--- src/rtl/dibu_loader_top.sv ---
// dibu_loader_top: dibu core with a byte-stream program loader, a run-control FSM
// and a synchronised/registered IO path.
module datapath #(
    parameter int IO_W        = 4,
    parameter int CODE_W      = 16,
    parameter int CODE_ADDR_W = 8
) (
    input  logic                   clk,
    input  logic                   rst_n,
    input  logic                   run,
    input  logic                   code_w_en,
    input  logic [CODE_ADDR_W-1:0] code_addr_in,
    input  logic [CODE_W-1:0]      code_in,
    input  logic [IO_W-1:0]        io_in,
    output logic [IO_W-1:0]        io_out
);
    localparam logic [3:0] OP_LDI  = 4'h1;
    localparam logic [3:0] OP_IN   = 4'h2;
    localparam logic [3:0] OP_OUT  = 4'h3;
    localparam logic [3:0] OP_ADD  = 4'h4;
    localparam logic [3:0] OP_XOR  = 4'h5;
    localparam logic [3:0] OP_JMP  = 4'h6;
    localparam logic [3:0] OP_PASS = 4'h7;
    localparam logic [3:0] OP_JZ   = 4'h8;

    logic [CODE_W-1:0]      mem [2**CODE_ADDR_W];
    logic [CODE_W-1:0]      instr;
    logic [3:0]             op;
    logic [IO_W-1:0]        imm, acc, acc_nx, out_q, out_nx;
    logic [CODE_ADDR_W-1:0] pc, pc_nx, target;
    logic                   unused_bits;

    assign instr       = mem[pc];
    assign op          = instr[CODE_W-1 -: 4];
    assign imm         = instr[IO_W-1:0];
    assign target      = instr[CODE_ADDR_W-1:0];
    assign unused_bits = ^instr;
    assign io_out      = out_q;

    // Program memory survives reset so a core can be restarted without reloading
    always_ff @(posedge clk)
        if (code_w_en) mem[code_addr_in] <= code_in;

    always_comb begin
        pc_nx  = pc + 1'b1;
        acc_nx = acc;
        out_nx = out_q;
        case (op)
            OP_LDI:  acc_nx = imm;
            OP_IN:   acc_nx = io_in;
            OP_OUT:  out_nx = acc;
            OP_ADD:  acc_nx = acc + imm;
            OP_XOR:  acc_nx = acc ^ imm;
            OP_JMP:  pc_nx  = target;
            OP_PASS: out_nx = io_in;
            OP_JZ:   pc_nx  = (acc == '0) ? target : pc + 1'b1;
            default: ;
        endcase
    end

    always_ff @(posedge clk or negedge rst_n)
        if (!rst_n) begin
            pc    <= '0;
            acc   <= '0;
            out_q <= '0;
        end else if (!run) begin
            pc <= '0;
        end else begin
            pc    <= pc_nx;
            acc   <= acc_nx;
            out_q <= out_nx;
        end
endmodule

module dibu_loader_top #(
    parameter int IO_W        = 4,
    parameter int CODE_W      = 16,
    parameter int CODE_ADDR_W = 8,
    parameter int AUTORUN     = 0
) (
    input  logic                 clk,
    input  logic                 rst_n,
    input  logic                 load_req,
    input  logic                 ld_valid,
    input  logic [7:0]           ld_data,
    input  logic                 ld_last,
    output logic                 ld_ready,
    input  logic [IO_W-1:0]      io_in,
    output logic [IO_W-1:0]      io_out,
    output logic                 running,
    output logic                 load_err,
    output logic [CODE_ADDR_W:0] words_loaded
);
    localparam int BPW   = CODE_W / 8;
    localparam int IDX_W = (BPW > 1) ? $clog2(BPW) : 1;

    typedef enum logic [1:0] {IDLE, LOAD, RUN} state_t;

    state_t                 state, state_nx;
    logic [IDX_W-1:0]       idx;
    logic [CODE_ADDR_W-1:0] addr, code_addr;
    logic [CODE_W-1:0]      wbuf, word_nx, code_word;
    logic                   code_w_en, fin, accept, last_byte, entry;
    logic [IO_W-1:0]        io_meta, io_sync, dp_out;

    assign ld_ready  = (state == LOAD) && !fin;
    assign accept    = ld_valid && ld_ready;
    assign last_byte = idx == IDX_W'(BPW - 1);
    assign entry     = (state != LOAD) && (state_nx == LOAD);

    always_comb begin
        state_nx = state;
        case (state)
            IDLE:    state_nx = load_req ? LOAD : IDLE;
            LOAD:    state_nx = fin ? RUN : (accept && ld_last && !last_byte) ? IDLE : LOAD;
            RUN:     state_nx = load_req ? LOAD : RUN;
            default: state_nx = IDLE;
        endcase
    end

    always_ff @(posedge clk or negedge rst_n)
        if (!rst_n) state <= (AUTORUN != 0) ? RUN : IDLE;
        else        state <= state_nx;

    // Little-endian assembly: byte k of a word lands in bits [8k+7:8k]
    always_comb begin
        word_nx = wbuf;
        word_nx[{idx, 3'b000} +: 8] = ld_data;
    end

    // fin holds ld_ready low for the write cycle before the switch to RUN
    always_ff @(posedge clk or negedge rst_n)
        if (!rst_n) begin
            idx          <= '0;
            addr         <= '0;
            wbuf         <= '0;
            code_word    <= '0;
            code_addr    <= '0;
            code_w_en    <= 1'b0;
            fin          <= 1'b0;
            load_err     <= 1'b0;
            words_loaded <= '0;
        end else if (entry) begin
            idx          <= '0;
            addr         <= '0;
            code_w_en    <= 1'b0;
            fin          <= 1'b0;
            load_err     <= 1'b0;
            words_loaded <= '0;
        end else begin
            code_w_en <= accept && last_byte;
            fin       <= accept && last_byte && (ld_last || addr == '1);
            if (accept && last_byte) begin
                code_word <= word_nx;
                code_addr <= addr;
                addr      <= addr + 1'b1;
                idx       <= '0;
            end else if (accept) begin
                wbuf <= word_nx;
                idx  <= idx + 1'b1;
            end
            if (accept && ld_last && !last_byte) load_err <= 1'b1;
            if (code_w_en) words_loaded <= words_loaded + 1'b1;
        end

    always_ff @(posedge clk or negedge rst_n)
        if (!rst_n) begin
            running <= 1'b0;
            io_meta <= '0;
            io_sync <= '0;
            io_out  <= '0;
        end else begin
            running <= state_nx == RUN;
            io_meta <= io_in;
            io_sync <= io_meta;
            io_out  <= (state_nx == RUN) ? dp_out : '0;
        end

    datapath #(
        .IO_W(IO_W),
        .CODE_W(CODE_W),
        .CODE_ADDR_W(CODE_ADDR_W)
    ) u_dp (
        .clk(clk),
        .rst_n(rst_n),
        .run(running),
        .code_w_en(code_w_en),
        .code_addr_in(code_addr),
        .code_in(code_word),
        .io_in(io_sync),
        .io_out(dp_out)
    );
endmodule

--- config.mk ---
export PLATFORM = asap7
export DESIGN_NAME = dibu_loader_top
export DESIGN_NICKNAME = d
export VERILOG_FILES = /design/src/rtl/dibu_loader_top.sv
export SDC_FILE = /design/constraint.sdc
export NUM_CORES = 2
export LEC_CHECK = 0
export BUFFER_PORTS_ARGS = -buffer_cell BUFx2_ASAP7_75t_R
export CORE_MARGIN = 1
export CORE_UTILIZATION = 60
export CORNER = TC
export DETAILED_ROUTE_END_ITERATION = 12
export GPL_ROUTABILITY_DRIVEN = 0
export HOLD_SLACK_MARGIN = 10.0
export PLACE_DENSITY = 0.83
export SYNTH_ARGS = -nofsm -noshare
export SYNTH_HDL_FRONTEND = slang
export SYNTH_SLANG_ARGS = --single-unit
--- constraint.sdc ---
# times in ps, capacitances in fF
create_clock -name clk -period 1080 [get_ports clk]
set_clock_uncertainty 20 [all_clocks]
set_input_delay 216 -clock clk [delete_from_list [all_inputs] [get_ports clk]]
set_output_delay 216 -clock clk [all_outputs]
set_load 5 [all_outputs]
Yosys cells after proc, flatten, opt, wreduce, memory -nomap -nowiden
Memories as Yosys holds them, arrays and structs flattened.
Cells that the tools add are included.
- add/subtract/negate cells: 6
- eq/ne operators: 14
- bitwise gates (word level): 3
- mux-type cells: 25
- shift-type cells: 2
- reduce and logical (&&, ||, !) cells: 22
- operators by type and width (operator ; count):
    8-bit 2-to-1 mux ; 4
    9-bit 2-to-1 mux ; 2
    8-bit by 1-bit adder with 8-bit output (second input constant) ; 2
    16-bit bitwise mux ; 1
    4-bit by 3-bit == test with 1-bit output (second input constant) ; 4
    4-bit one-hot mux with 4 select lines ; 1
    8-bit one-hot mux with 2 select lines ; 1
    8-bit by 6-bit variable shift with 16-bit output (first input constant) ; 1
    8-bit by 6-bit indexed part select with 16-bit output ; 1
    1-bit 2-to-1 mux ; 11
    9-bit by 1-bit adder with 9-bit output (second input constant) ; 1
    4-bit by 2-bit == test with 1-bit output (second input constant) ; 2
    8-bit == test (second input constant) ; 1
    4-bit one-hot mux with 2 select lines ; 1
    2-bit nonzero test ; 4
    1-bit logical AND ; 7
    4-bit negation with 6-bit output ; 1
    2-bit one-hot mux with 3 select lines ; 1
    2-bit AND reduction ; 3
    4-bit adder ; 1
    2-bit by 1-bit == test with 1-bit output (second input constant) ; 2
    2-bit == test (second input constant) ; 2
    4-bit by 1-bit == test with 1-bit output (second input constant) ; 1
    4-bit == test (second input constant) ; 1
    13 further kinds ; 16
- memories kept: 1
- bits in registers: 92
- output and inout bits: 16
- input bits: 17
- RAM bits: 4096
- memories (memory ; depth ; bits a word ; rd ports ; clocked after Yosys merged registers in ; write ports ; line ; RTL):
    u_dp.mem ; 256 ; 16 ; 1 ; 0 ; 1 ; 26 ; logic [CODE_W-1:0] mem [2**CODE_ADDR_W];

Depth between registers and ports, before layout
- word-level depth: 12
- gate-level depth with buffers: 17

Hierarchy
From an unflattened synthesis, not the netlist that was laid out.
- cells, all modules: 17119
- area, all modules: 2136.087 um2
- by module, submodules not included (module ; area each (um2) ; times used ; cells each):
    datapath ; 2094.446 ; 1 ; 16851
    dibu_loader_top ; 41.640 ; 1 ; 268

Worst setup path after synthesis
No wires, ideal clock.
- kind: register -> register
- start point: register u_dp.pc[0]
- end point: register u_dp.acc[2]
- setup slack: 532.7 ps
- path buffers: 4
- data required time: 1031.5 ps
- stages on the path, launching flop included: 16
- arrival time: 498.8 ps
- cell sequence: DFFASRHQNx1 -> BUFx12f -> BUFx12f -> BUFx3 -> BUFx3 -> OA211x2 -> OR3x1 -> OA211x2 -> OR3x1 -> AND3x1 -> OA21x2 -> OR3x1 -> OR4x2 -> OA22x2 -> OA221x2 -> OAI22x1
- word-level cells in the longest chain between the ends: 4
- ends and longest elaborated chain (what ; line ; RTL):
    start: declaration ; 30 ; logic [CODE_ADDR_W-1:0] pc, pc_nx, target;
    start signal: assignment ; 69 ; pc <= pc_nx;
    memory read 256 x 16 bit * ; n/a ;
    branches (longest 3 deep; another with 4-bit adder) ; n/a ;
    end signal: assignment ; 70 ; acc <= acc_nx;
    end: declaration ; 29 ; logic [IO_W-1:0] imm, acc, acc_nx, out_q, out_nx;
Mark *: on every way between the ends.
A chain may end at the register's enable or synchronous reset.

Final worst setup path
- start point: register u_dp.pc[1]
- end point: register u_dp.acc[0]
The elaborated chain is that of the path after synthesis.

==> flow_metrics.py <==
metrics = {
    "status": {
        "status": "complete, but fails checks",
        "failed_checks": "max-slew violations",
    },
    "cts": {
        "htreeDepth": 4,
        "insertion_delay_ps": 135,
        "clk_transition_reported_paths_ps": 18,
        "clock_path_buffers": 4,
        "post_cts_resized": 0,
        "numCtsBuffers": 166,
        "cts-root-buf": "BUFx16f",
        "cts_setup_buffers": 0,
        "cts_hold_buf": 0,
        "cts_tree": "done",
        "clkSinkCount": 3151,
    },
    "timing": {
        "worst_hold_slack_ps": 31.83,
        "final.setup.tns_ps": 0,
        "fmax_ghz": 1.068,
        "maxSlewViolCount": 350,
        "tightest_slew_ps": 399.5,
        "period_minus_slack_ps": 936.7,
        "max_slew_margin": -0.2486,
        "post-route-period-util": 0.8673,
        "rsz0062_at_grt": "no",
        "hold_violations": 0,
        "layout_setup_ws_ps": 143.3,
        "setup_viol": 0,
    },
    "final_layout": {
        "nFillCells": 17720,
        "final_area_um2": 2254,
        "syn2layout_area_growth_pct": 0.6819,
        "utilization": 0.6080,
        "drive_gt1_frac": 0.2281,
        "num_antenna_cells": 0,
        "fin_cells": 17170,
        "fin_nets": 16380,
    },
    "place": {
        "place_hpwl_mm": 34.25,
        "post_dp_cell_area_um2": 2163,
        "port_buffers": 32,
        "place_ws_ps": 239.4,
        "place_inst": 16870,
    },
    "grt": {
        "overflow": 0,
        "grt_max_degree": 189,
        "grt_first_pass_wirelength_mm": 81.55,
        "grt_pass1_vias": 136300,
        "grt.total_usage": 0.1625,
    },
    "setup_path": {
        "worst-endpoint-required_ps": 1162,
        "startpoint_type": "flop",
        "regToRegSetupSlack_ps": 143,
        "crit_type": "flop to flop",
        "critPathArrivalTime_ps": 1019,
        "crit_path_end_kind": "flop",
        "cp_max_fo": 100,
    },
    "power_and_ir_drop": {
        "powerDensity_nw_per_um2": 4360,
        "power_mw": 9.828,
        "peakVddDrop_mv": 2.606,
        "p_leak_nw": 2384,
    },
    "synth": {
        "synth.yosys.seq_area_share": 0.4135,
        "async_flop_share": 0.02507,
        "synth_xor_area_frac": 0.0006447,
        "yosys_register_bits": 3151,
        "syn-instance-count": 17600,
        "postSynthAreaPerCell_um2": 0.1272,
        "yosysWarnings": 1,
        "yosysUniqueCellTypes": 44,
        "yosys.area_share.simple": 0.2387,
        "synthAdderAreaFrac": 0.0001172,
        "synthFlopType": "DFFHQNx1",
        "syn_area_um2": 2239,
        "synth_comb_area_leader": "compound AO/OA/AOI/OAI gates",
        "synth_compound_area_frac": 0.2596,
    },
    "die": {
        "initial_utilization": 0.6039,
        "dieWidth_um": 63.08,
        "fp-row-count": 225,
        "io_pins": 33,
        "core_um2": 3707,
        "die_height_um": 63.08,
        "dieArea_um2": 3979,
    },
    "route": {
        "viasPerCell": 9.253,
        "ant_nets": 0,
        "drt_iter0_drc": 4548,
        "wl_m2_mm": 17.65,
        "drc": 0,
        "vias": 158900,
        "wl_per_cell_um": 3.264,
        "dr.pass1.iters": 6,
        "wirelength_mm": 56.04,
        "dr_wl_m4_mm": 9.238,
        "routed-wl-m3_mm": 27.71,
    },
    "run": {
        "maxCapViolCount": 0,
    },
    "worst_hold_path": {
        "min_path_type": "flop to flop",
    },
}
[report_power, final]
group | switching, mW | internal (mW)
clock | 1.26 | 1.77
combinational | 1.52 | 0.771
sequential | 0.293 | 4.21
[Yosys cell counts, types with 3 or more instances]
master / instances / share of area
DFFHQNx1: 3072 / 0.40
NAND2x1: 2485 / 0.097
AOI21x1: 2200 / 0.11
AND3x1: 2067 / 0.081
BUFx2: 1679 / 0.055
OA211x2: 1423 / 0.074
INVx1: 1399 / 0.027
OA21x2: 979 / 0.045
OR3x1: 722 / 0.028
AND2x2: 537 / 0.021
AO21x1: 329 / 0.013
NOR2x1: 109 / 0.0043
OAI21x1: 96 / 0.0050
OR2x2: 94 / 0.0037
BUFx3: 92 / 0.0036
DFFASRHQNx1: 79 / 0.013
AO33x2: 66 / 0.0043
OR4x1: 32 / 0.0015
OR5x1: 20 / 0.0010
AO221x1: 17 / 0.0011
OA33x2: 17 / 0.0011
AND4x1: 10 / 0.00046
BUFx6f: 9 / 0.00059
BUFx12f: 7 / 0.00082
BUFx4f: 7 / 0.00036
XNOR2x2: 7 / 0.00050
AO32x1: 5 / 0.00026
AOI22x1: 4 / 0.00026
NOR3x1: 4 / 0.00029
AND5x1: 3 / 0.00016
NAND3x1: 3 / 0.00021
OA221x2: 3 / 0.00031
OA31x2: 3 / 0.00029
[cell usage in the layout, fill, tap and decap left out, types with 32 or more instances in the layout]
cell type	n
BUFx6f	87
TIEHIx1	79
OR3x1	722
OR2x2	94
NOR2x1	109
BUFx10	51
AND3x1	2067
INVx1	1391
BUFx3	173
BUFx24	161
DFFHQNx1	3072
DFFASRHQNx1	79
AO33x2	66
OA21x2	979
BUFx2	61
NAND2x1	2485
AOI21x1	2200
OA211x2	1423
AO21x1	329
OAI21x1	96
OR4x1	32
AND2x2	537
[worst paths after layout]
path,depth (start not counted),to,start
max,14,u_dp.acc[0],u_dp.pc[1]
min,1,u_dp.mem[162][3],u_dp.mem[162][3]
max reg2reg,14,u_dp.acc[0],u_dp.pc[1]
min reg2reg,1,u_dp.mem[162][3],u_dp.mem[162][3]
max in group asynchronous,2,u_dp.pc[1],rst_n
min in group asynchronous,1,addr[4],rst_n
[registers in the layout (all words and copies together), names as in the netlist, 8 cells and up]
signal,count
u_dp.mem,3072
code_word,12
words_loaded,9
addr,8
code_addr,8
u_dp.pc,8
wbuf,8
[metal layers]
metal / vias to the layer above / share of wire / GRT usage
M7: - / 0 / 0
M3: 13480 / 0.49 / 0.3395
M6: 0 / 0.00023 / 0
M1: 57020 / - / -
M5: 12 / 0.025 / 0.02676
M2: 87450 / 0.31 / 0.3795
M4: 919 / 0.16 / 0.04521
[kinds of logic after synthesis]
| logic type | count (synthesis) |
|---|---|
| AO/OA/AOI/OAI | 5152 |
| AND/OR/NAND/NOR | 6087 |
| XOR/XNOR | 9 |
| adder cells (fa/ha/maj) | 2 |
| buffers and inverters | 3195 |
| other | 1 |
| flip-flops | 3151 |
[cell type report]
class	count	area (um2)	share of cell area
Timing Repair Buffer	316	35.98	0.01596
Clock buffer	257	85.37	0.03787
Sequential cell	3151	925.7	0.4107
Inverter	1401	61.76	0.02740
Tap cell	677	19.74	0.008758
Clock inverter	40	4.724	0.002096
Tie cell	79	3.455	0.001533
Multi-Input combinational cell	11250	1117	0.4957
[worst max-delay path, stage by stage, from the launching register on]
cell         delay, ps
DFFASRHQNx1        128
BUFx24              62
BUFx24              61
BUFx6f              67
OA211x2             58
OR3x1               28
OA211x2             39
OR3x1               32
AO33x2              43
OR2x2               29
AO21x1              52
OA21x2              39
OR4x1               71
OR3x1               45
NAND3x1             17
Power figures use the tool's default switching activity.
